<file path="config.mk">
export PLATFORM = ihp-sg13g2
export DESIGN_NAME = alu_arbiter
export DESIGN_NICKNAME = d
export VERILOG_FILES = /design/src/rtl/alu_arbiter.sv
export SDC_FILE = /design/constraint.sdc
export NUM_CORES = 1
export LEC_CHECK = 0
export ABC_CLOCK_PERIOD_IN_PS = 900
export BUFFER_PORTS_ARGS = -buffer_cell sg13g2_buf_4
export CAP_MARGIN = 20
export CORE_MARGIN = 30
export CORE_UTILIZATION = 43
export CTS_CLUSTER_DIAMETER = 200
export CTS_CLUSTER_SIZE = 8
export DETAILED_ROUTE_END_ITERATION = 10
export PLACE_DENSITY = 0.85
export SLEW_MARGIN = 30
export SYNTH_ARGS = -nofsm -noshare
export SYNTH_HDL_FRONTEND = slang
export SYNTH_SLANG_ARGS = --single-unit
</file>
<file path="constraint.sdc">
create_clock -name clk -period 0.9 [get_ports clk]
set_clock_uncertainty 0.05 [all_clocks]
set_input_delay 0.135 -clock clk [delete_from_list [all_inputs] [get_ports clk]]
set_output_delay 0.135 -clock clk [all_outputs]
set_load 0.005 [all_outputs]
</file>
<file path="src/rtl/alu_arbiter.sv">
// Round-robin arbiter sharing one combinational ALU between two requesters, with a
// one-entry response buffer and per-requester flags. Optional macro: ALU_ARB_TIMEOUT_EN.
module alu_arbiter #(
    parameter int unsigned WIDTH   = 16,
    parameter int unsigned TIMEOUT = 15
) (
    input  logic             clk,
    input  logic             rst_n,
    input  logic             req0_valid,
    output logic             req0_ready,
    input  logic [WIDTH-1:0] req0_a,
    input  logic [WIDTH-1:0] req0_b,
    input  logic [2:0]       req0_op,
    input  logic             req1_valid,
    output logic             req1_ready,
    input  logic [WIDTH-1:0] req1_a,
    input  logic [WIDTH-1:0] req1_b,
    input  logic [2:0]       req1_op,
    output logic [WIDTH-1:0] alu_a,
    output logic [WIDTH-1:0] alu_b,
    output logic [2:0]       alu_ctrl,
    input  logic [WIDTH-1:0] alu_result,
    input  logic [4:0]       alu_flags,
    output logic             rsp_valid,
    input  logic             rsp_ready,
    output logic             rsp_id,
    output logic [WIDTH-1:0] rsp_result,
    output logic [4:0]       rsp_flags,
    output logic [4:0]       flags0,
    output logic [4:0]       flags1,
    output logic             busy,
    output logic             timeout_err
);

    localparam int unsigned OP_W   = 3;
    localparam int unsigned FLAG_W = 5;

    typedef enum logic [1:0] {IDLE, EXEC, RESP} state_t;

    state_t            state, state_nxt;
    logic              last_grant;
    logic              id_q;
    logic [OP_W-1:0]   op_q;
    logic              grant0_c, grant1_c, accept_c, hs_c;
    logic [WIDTH-1:0]  sel_a_c, sel_b_c;
    logic [OP_W-1:0]   sel_op_c;
    logic              sel_illegal_c, op_illegal_c, flag_upd_c, expire_c;

`ifdef ALU_ARB_TIMEOUT_EN
    localparam int unsigned CNT_W = (TIMEOUT > 1) ? $clog2(TIMEOUT) : 1;
    logic [CNT_W-1:0] wait_cnt;
`endif

    // Round-robin grant: on a tie the requester that did not win last time goes first.
    always_comb begin
        grant0_c      = req0_valid && (!req1_valid || last_grant);
        grant1_c      = req1_valid && (!req0_valid || !last_grant);
        req0_ready    = (state == IDLE) && grant0_c;
        req1_ready    = (state == IDLE) && grant1_c;
        accept_c      = req0_ready || req1_ready;
        hs_c          = (state == RESP) && rsp_ready;
        sel_a_c       = req1_ready ? req1_a  : req0_a;
        sel_b_c       = req1_ready ? req1_b  : req0_b;
        sel_op_c      = req1_ready ? req1_op : req0_op;
        sel_illegal_c = (sel_op_c[2:1] == 2'b11);
        op_illegal_c  = (op_q[2:1] == 2'b11);
        // ld/st, mov and branch leave the architectural flags alone.
        flag_upd_c    = !((op_q == 3'b011) || (op_q == 3'b100) || (op_q == 3'b101));
`ifdef ALU_ARB_TIMEOUT_EN
        expire_c      = (state == RESP) && !rsp_ready && (wait_cnt == CNT_W'(TIMEOUT - 1));
`else
        expire_c      = 1'b0;
`endif
    end

    always_comb begin
        state_nxt = state;
        case (state)
            IDLE:    if (accept_c) state_nxt = EXEC;
            EXEC:    state_nxt = RESP;
            RESP:    if (hs_c || expire_c) state_nxt = IDLE;
            default: state_nxt = IDLE;
        endcase
    end

    always_ff @(posedge clk or negedge rst_n) begin
        if (!rst_n) begin
            state      <= IDLE;
            last_grant <= 1'b1;
            id_q       <= 1'b0;
            op_q       <= '0;
            alu_a      <= '0;
            alu_b      <= '0;
            alu_ctrl   <= '0;
            rsp_valid  <= 1'b0;
            rsp_id     <= 1'b0;
            rsp_result <= '0;
            rsp_flags  <= '0;
            flags0     <= '0;
            flags1     <= '0;
            busy       <= 1'b0;
`ifdef ALU_ARB_TIMEOUT_EN
            wait_cnt    <= '0;
            timeout_err <= 1'b0;
`endif
        end else begin
            state <= state_nxt;
            busy  <= (state_nxt != IDLE);
`ifdef ALU_ARB_TIMEOUT_EN
            timeout_err <= 1'b0;
`endif
            case (state)
                IDLE: begin
                    if (accept_c) begin
                        id_q       <= req1_ready;
                        last_grant <= req1_ready;
                        alu_a      <= sel_a_c;
                        alu_b      <= sel_b_c;
                        op_q       <= sel_op_c;
                        if (!sel_illegal_c) alu_ctrl <= sel_op_c;
                    end
                end
                EXEC: begin
                    rsp_valid <= 1'b1;
                    rsp_id    <= id_q;
                    if (op_illegal_c) begin
                        rsp_result <= '0;
                        rsp_flags  <= FLAG_W'(5'b10000);
                    end else begin
                        rsp_result <= alu_result;
                        rsp_flags  <= alu_flags;
                    end
`ifdef ALU_ARB_TIMEOUT_EN
                    wait_cnt <= '0;
`endif
                end
                RESP: begin
                    if (hs_c) begin
                        rsp_valid <= 1'b0;
                        if (flag_upd_c) begin
                            if (rsp_id) flags1 <= rsp_flags;
                            else        flags0 <= rsp_flags;
                        end
                    end
`ifdef ALU_ARB_TIMEOUT_EN
                    else if (expire_c) begin
                        rsp_valid   <= 1'b0;
                        timeout_err <= 1'b1;
                    end else begin
                        wait_cnt <= wait_cnt + CNT_W'(1);
                    end
`endif
                end
                default: ;
            endcase
        end
    end

`ifndef ALU_ARB_TIMEOUT_EN
    assign timeout_err = 1'b0;
`endif

endmodule

</file>
**Yosys cells after proc, flatten, opt, wreduce, memory -nomap -nowiden**

Cells that the tools add are included.

- Bits in registers: 76
- Bits of input ports: 96
- Logic and storage cells: 56

- Equal/unequal tests: 8
- Mux-type cells: 10
- Bitwise logic cells: 3
- Reduce and logical (&&, ||, !) cells: 21

Operators with widths:

| kind | number |
|---|---|
| 16-bit two-way mux | 3 |
| 4-bit AND reduction | 2 |
| 2-bit equality test (second input constant) | 3 |
| 3-bit equality test (second input constant) | 2 |
| 2-bit one-hot mux with 3 select lines | 1 |
| 1-bit logical AND | 5 |
| 1-bit logical OR | 5 |
| 5-bit two-way mux | 1 |
| 2-bit two-way mux | 2 |
| 2-bit AND reduction | 2 |
| 2-bit nonzero test | 2 |
| 3-bit by 2-bit equality test with 1-bit output (second input constant) | 1 |
| 1-bit logical NOT | 3 |
| 3-bit two-way mux | 1 |
| 1-bit inverter | 3 |
| 3-bit AND reduction | 1 |
| 2-bit by 1-bit equality test with 1-bit output (second input constant) | 1 |
| 2-bit logical NOT | 1 |
| 2-bit inequality test (second input constant) | 1 |
| 1-bit one-hot mux with 2 select lines | 1 |
| 1-bit two-way mux | 1 |

**Logic depth before layout (Yosys ltp)**

Gate-level depths: netlist (run 1).

- Word-level depth: 8
- Depth in mapped cells: 7

**Worst setup path after synthesis (run 1)**

No wires, ideal clock.

- Kind: flip-flop to flip-flop
- Start: reg state[1]
- End: reg flags0[0]
- Library setup time: 0.122 ns
- Arrival time: 0.833 ns
- Data required time: 0.728 ns
- Path slack: -0.105 ns
- Cell stages (with the launch flop): 5
- Buffers on the path: 0
- Clock period less this slack: 1.005 ns
- Cell sequence: dfrbpq_1 -> nor2b_2 -> and4_1 -> nor2b_2 -> mux2_1

- Longest elaborated chain between the ends: 3

Ends and longest elaborated chain:

| element | RTL line | RTL |
|---|---|---|
| from (decl) | 40 | `state_t state, state_nxt;` |
| from (signal assigned) | 107 | `state <= state_nxt;` |
| 2-bit equality test (*) | 61, 112 |  |
| 1-bit logical AND | 61 | `hs_c = (state == RESP) && rsp_ready;` |
| 4-bit AND reduction (no source line) (*) | -- |  |
| to (signal assigned) | 142 | `else flags0 <= rsp_flags;` |
| to (decl) | 29 | `output logic [4:0] flags0,` |

Mark *: on every way between the ends. The rest lies on a longest branch, timed or not.
A chain may end at the register's enable or synchronous reset.

**Final worst setup path (run 1)**

- Start: reg state[1]
- End: reg alu_ctrl[0]

- Longest elaborated chain between the ends: 6
- Elaborated cells on any way between the ends: 8

Ends and longest elaborated chain:

| element | RTL line | RTL |
|---|---|---|
| 2-bit logical NOT (*) | 58, 59, 112 |  |
| 1-bit logical AND | 59 | `req1_ready = (state == IDLE) && grant1_c;` |
| 3-bit two-way mux | 64 | `sel_op_c = req1_ready ? req1_op : req0_op;` |
| 2-bit equality test | 65 | `sel_illegal_c = (sel_op_c[2:1] == 2'b11);` |
| 1-bit inverter (no source line) | -- |  |
| 3-bit AND reduction (no source line) | -- |  |
| to (signal assigned) | 120 | `if (!sel_illegal_c) alu_ctrl <= sel_op_c;` |
| to (decl) | 21 | `output logic [2:0] alu_ctrl,` |

Marked as above.

==> out/results.txt, run 1 <==
outcome - complete, but fails checks
violated checks - fanout limit, setup timing
Worst path slowest cell - a221oi_1
drt wl/cell - 32.98 um
post-route cell area - 0.01136 sq mm
CP endpoint kind - flop
total power divided by cell area - 1423 mW/mm^2
sequential share of the synthesized area - 62.81%
Setup crit start kind - flop
total power - 16160 uW
Final Slew Violations - 0
Leakage - 0.3040 uW
fin crit period - 1246 ps
first-pass GRT wire length - 30420 um
busiest metal layer after global routing - Metal2
die height - 177.4 um
Worst Hold End - alu_a[11]
IO buf count - 166
Final Hold Viols - 0
most frequent cells in the layout - 170 x buf_4, 78 x dlygate4sd3_1, 71 x dfrbpq_1
Least-Margin Pin Slew - 233.5 ps
placed inst area - 0.008954 sq mm
min setup slack post-route - -345.7 ps
Psw - 3939 uW
Synth Flop Type - dfrbpq_1
clock-pin slew on the worst setup and hold paths - 30 ps
Metal3 Use GR - 12.19%
HP Class - in -> reg
MaxCap Viol Count - 0
area delta synth->final - 91.52%
1st-iter DRT viols - 220
Clk Latency, worst-skew pair - 330 ps
Mapped Cells - 296
kind of critical path - reg -> reg
combinational share of power - 39.6%
Nets - 726
Clock Power Share - 14.9%
layout cell share with drive strength beyond 1 - 39.19%
die span in x - 177.4 um
core area - 0.01372 sq mm
Routed Antenna Nets - 0
Max Root-Sink Buffers - 2
Root Buffer - buf_4
largest net degree at the start of global routing - 17
Hold WS - 26.86 ps
diode count - 0
switching share of power - 24.37%
Critical R2R Capture - alu_ctrl[0]
grt Metal4 use - 0.1849%
DP Cell Count - 515
DIE AREA - 0.03148 sq mm
Cell Int Power - 12220 uW
flop2flop setup slack - -350 ps
Worst R2R Path Depth - 8
final setup fails - 77
Hold Startpoint - req1_a[11]
CP arrival - 1360 ps
TritonRoute pass-1 iters - 4
max-fanout violation count - 1
routed via count - 3546
# Taps - 0
Syn Area/Cell - 20.03 sq um
Total GRT Usage - 9.032%
DRC errors left - 0
synthesized cell area - 0.005929 sq mm
Metal2 Use GR - 25.27%
io pins - 168
Post-Route WL - 21210 um
CP delay by family, top - buffers and inverters
Fmax - 802.8 MHz
Worst slew margin - 90.69%
Synth cell types - 30
CTS tree - built
vias in the first global route - 3681
Final Core Density - 82.75%
RePlAce Congestion - 0.5957
Worst Path Buf+Inv - 4
DPL Wire Length - 14800 um
syn_nets - 392
worst path cell trace - nor2_2 -> buf_2 -> buf_1 -> buf_2 -> buf_2 -> and4_1 -> o21ai_1 -> a221oi_1
Post-Layout Cell Count - 643
vias per inst - 5.515
most used cell, CP - buf_2
sequential share of power - 45.5%
H-Tree Depth - 4
starting density of the core - 43.20%
Hold Path Stages - 3
largest fanout on the critical path - 3
crit-path max cell delay - 210 ps
#FFs+latches synth - 76
required time worst endpoint - 1020 ps
CTS sink cnt - 76
global route overflow - 0
row count - 31
yosys warns - 1
Inserted Clock Buffers - 17
worst reg2reg startpoint - state[1]
Peak VDD IR - 19.34 mV
initial antenna violation count - 0
unrepaired setup endpoints after global routing - true
final period utilization - 138.4%
commonest non-fill, non-tap cell in the layout - buf_4
==> cells in the mapped netlist (2+ instances only) <==
cell type	instances	share of area, %
and4_1	2	0.49
a21oi_1	6	0.92
dfrbpq_1	76	63
a221oi_1	3	0.73
nand3b_1	2	0.43
mux2_1	23	7.0
nor3_1	2	0.31
nor2_1	2	0.24
buf_2	8	1.2
a22oi_1	49	9.0
nand2_1	6	0.73
a21o_1	2	0.43
o21ai_1	31	4.7
nor2b_2	2	0.43
buf_1	3	0.37
nand2b_1	3	0.46
buf_4	2	0.49
inv_1	58	5.3
buf_8	4	1.6
nand3_1	2	0.31
==> power groups by stage <==
stage | sequential [uW] | clock, uW | combinational, uW
3_3_place_gp | 7290 | 0 | 4890
5_1_grt | 7460 | 2580 | 6860
2_1_floorplan | 7220 | 0 | 1880
4_1_cts | 7300 | 2440 | 5840
3_5_place_dp | 7340 | 0 | 5080
6_report | 7350 | 2410 | 6400
==> worst reg2reg max path: cells and delay by family, from the launching register on <==
| family | cells | stage delay (ps) |
|---|---|---|
| simple gates | 2 | 240 |
| buf+inv | 4 | 330 |
| flops | 1 | 190 |
| compound gates | 2 | 280 |
==> per-stage QoR <==
step                setup TNS (ps)  setup WS (ps)
detailed placement           -6300         -176.8
finish                      -15090         -345.7
floorplan                   -794.1         -66.18
global route                -18690         -392.1
global placement             -4144         -117.5
CTS                         -12080         -325.6
==> layout make-up <==
class	instances	area, sq um
Inverter	60	344.7
Sequential cell	76	3732
Clock inverter	4	21.77
Multi-Input combinational cell	142	1658
Clock buffer	28	471.7
Timing Repair Buffer	332	5120
Tie cell	1	7.258
Fill cell	427	2368
==> worst max path at each step <==
| stage | start | end | slack [ps] | cells past startpoint |
|---|---|---|---|---|
| floorplan | state[0] | alu_a[13] | -70 | 6 |
| detailed placement | state[0] | alu_ctrl[0] | -180 | 6 |
| global placement | state[0] | flags0[3] | -120 | 5 |
| global route | state[0] | req0_ready | -390 | 6 |
| finish | state[1] | alu_ctrl[0] | -350 | 8 |
| CTS | state[1] | req0_ready | -330 | 6 |
==> registers in the layout, indices dropped and copies added, names as in the netlist <==
signal      cells
alu_b          16
alu_ctrl        3
last_grant      1
flags1          5
op_q            3
flags0          5
busy            1
rsp_valid       1
id_q            1
rsp_result     16
rsp_flags       5
rsp_id          1
alu_a          16
state           2
==> metal layers <==
metal	vias up	routed length [um]
Metal1	1757	-
Metal2	1694	12710
Metal3	95	7919
Metal4	0	579
Metal5	-	0
==> cells by family (layout without fill, tap and decap cells) <==
family                 after synthesis  after routing  share of synthesized area, %
muxes                               23             23                         7.040
DFF                                 76             76                         62.81
AOI/OAI and AO/OA                   91             91                         15.79
buffers and inverters               77            424                         9.489
other                                1              1                        0.1224
and+or+nand+nor                     28             28                         4.744
==> timing repair <==
action                                  CTS  global route
cloned                                    0             0
hold buffers                             78             0
endpoints found under the hold margin    52             0
gates resized for setup                  34            31
pin swaps                                16            29
setup buffers                            16            12
endpoints found under the setup margin   74            80
No activity file was read; power rests on OpenSTA's default activity.
==> run 2, diff against run 1 <==
==> constraint.sdc (replaced) <==
create_clock -name clk -period 0.9 [get_ports clk]
set_clock_uncertainty 0.05 [all_clocks]
set_input_delay 0.09 -clock clk [delete_from_list [all_inputs] [get_ports clk]]
set_output_delay 0.09 -clock clk [all_outputs]
set_load 0.005 [all_outputs]
==> run 2 against run 1 <==
The flow still finishes with violations (fanout limit, setup timing); largest power group unchanged; non-clock buffer count grew 18; sequential power about the same; largest cell class unchanged; power down 0.79%; critical endpoint is now alu_a[1]; critical path type unchanged.
==> out/results.txt, run 2 (synthesis results as in run 1) <==
outcome - complete, but fails checks
violated checks - fanout limit, setup timing
layout cell share with drive strength beyond 1 - 38.46% (-0.73 points)
commonest non-fill, non-tap cell in the layout - buf_4
area delta synth->final - 93.63%
combinational share of power - 40.4% (+0.8 points)
initial antenna violation count - 0 (unchanged)
CP arrival - 1340 ps (-20 ps)
fin crit period - 1200 ps (-45.22 ps)
Fmax - 833.0 MHz (+3.8%)
most frequent cells in the layout - 171 x buf_4, 90 x dlygate4sd3_1, 74 x dfrbpq_1
Psw - 3928 uW (-0.27%)
1st-iter DRT viols - 257 (+17%)
sequential share of power - 45.7% (+0.2 points)
placed inst area - 0.008960 sq mm (about the same)
vias per inst - 5.731 (+3.9%)
die span in x - 177.4 um (unchanged)
Final Core Density - 83.66% (+0.91 points)
Post-Route WL - 21900 um (+3.3%)
min setup slack post-route - -300.5 ps (+45.22 ps)
io pins - 168 (unchanged)
HP Class - in -> reg
Final Hold Viols - 0 (unchanged)
final setup fails - 77 (unchanged)
clock-pin slew on the worst setup and hold paths - 30 ps (about the same)
Clk Latency, worst-skew pair - 330 ps (about the same)
Nets - 744 (+2.5%)
MaxCap Viol Count - 0 (unchanged)
switching share of power - 24.50% (+0.13 points)
post-route cell area - 0.01148 sq mm (+1.1%)
TritonRoute pass-1 iters - 4 (unchanged)
total power divided by cell area - 1396 mW/mm^2 (-1.9%)
Worst slew margin - 89.96% (-0.73 points)
RePlAce Congestion - 0.5977 (+0.34%)
DPL Wire Length - 14600 um (-1.4%)
CP endpoint kind - flop
CTS sink cnt - 76 (unchanged)
diode count - 0 (unchanged)
Max Root-Sink Buffers - 2 (unchanged)
vias in the first global route - 3739 (+1.6%)
Hold WS - 12.94 ps (-13.92 ps)
Peak VDD IR - 26.90 mV (+39%)
H-Tree Depth - 4 (unchanged)
Least-Margin Pin Slew - 251.8 ps (+18.30 ps)
Setup crit start kind - flop
Final Slew Violations - 0 (unchanged)
largest fanout on the critical path - 8 (+5)
final period utilization - 133.4% (-5.0 points)
largest net degree at the start of global routing - 17 (unchanged)
drt wl/cell - 33.69 um (+2.2%)
row count - 31 (unchanged)
IO buf count - 166 (unchanged)
unrepaired setup endpoints after global routing - true
routed via count - 3725 (+5.0%)
max-fanout violation count - 1 (unchanged)
global route overflow - 0 (unchanged)
pre-CTS setup slack - -146.8 ps (+30.05 ps)
required time worst endpoint - 1040 ps (+20 ps)
Clock Power Share - 13.9% (-1.0 points)
Routed Antenna Nets - 0 (unchanged)
CTS tree - built
# Taps - 0 (unchanged)
Inserted Clock Buffers - 17 (unchanged)
core area - 0.01372 sq mm (unchanged)
die height - 177.4 um (unchanged)
first-pass GRT wire length - 30640 um (+0.73%)
Total GRT Usage - 9.097% (+0.066 points)
Root Buffer - buf_4
total power - 16030 uW (-0.79%)
kind of critical path - reg -> reg
DIE AREA - 0.03148 sq mm (unchanged)
DRC errors left - 0 (unchanged)
Leakage - 0.3026 uW (-0.48%)
Regs by FF count - alu_a (16), alu_b (16), rsp_result (16)
Cell Int Power - 12100 uW (-0.96%)
starting density of the core - 43.20% (unchanged)
run 2: changes by cell type in the layout (fill, tap and decap cells not counted), moves of 2 or more:
cell,previous run,this run
buf_8,36,41
dfrbpq_2,5,2
buf_1,48,42
dfrbpq_1,71,74
buf_2,17,15
dlygate4sd3_1,78,90
buf_16,11,8
run 2: layout make-up:
type	instances	area, sq um
fillers	400	2243
inverters	60	344.7
clock buffers	17	391.9
multi-input cells	142	1658
clock inverters	4	21.77
flip-flops and latches	76	3727
tie cells	1	7.258
repair buffers	350	5331
run 2: worst paths after layout:
kind | from | slack [ps] | cells after the start | endpoint
setup / recovery | state[0] | -300 | 10 | alu_a[1]
hold / removal | req0_b[1] | 10 | 3 | alu_b[1]
setup reg to reg | state[0] | -300 | 10 | alu_a[1]
hold reg to reg | alu_a[5] | 250 | 2 | alu_a[5]
max in group asynchronous | rst_n | 160 | 3 | rsp_result[1]
min in group asynchronous | rst_n | 320 | 2 | rsp_result[14]
run 2: repair_timing:
action	4_1_cts	5_1_grt
endpoints found under the hold margin	63	1
pin swaps	15	10
endpoints found under the setup margin	60	77
setup buffers	19	12
hold buffers	89	1
gates resized for setup	31	27
gates cloned	0	0
run 2: metrics by stage:
step                instances  setup TNS [ps]
finish                    650          -14630
global route              650          -17920
detailed placement        514           -5414
CTS                       641          -11050
floorplan                 296          -794.1
global placement          514           -2975
run 2: power groups by stage:
stage | registers (uW) | clock network, uW | logic (uW)
3_3_place_gp | 7300 | 0 | 4900
2_1_floorplan | 7220 | 0 | 1880
5_1_grt | 7440 | 2390 | 6930
3_5_place_dp | 7340 | 0 | 5070
4_1_cts | 7290 | 2250 | 5850
6_report | 7320 | 2230 | 6480
run 2: routing by layer:
| layer | track usage, % | vias up | wire length [um] |
|---|---|---|---|
| Metal2 | 25.80 | 1774 | 12370 |
| Metal3 | 11.79 | 159 | 8164 |
| Metal4 | 0.4693 | 3 | 1346 |
| Metal5 | 0 | - | 18 |
| Metal1 | - | 1789 | - |
run 2: worst max-delay path, cell delays in order (launching register included):
cell and delay [ps]:
dfrbpq_2 180, nor2_2 80, buf_2 90, and3_2 150, buf_8 90, buf_1 80, buf_8 80, buf_16 70
buf_16 70, a22oi_1 70, o21ai_1 60
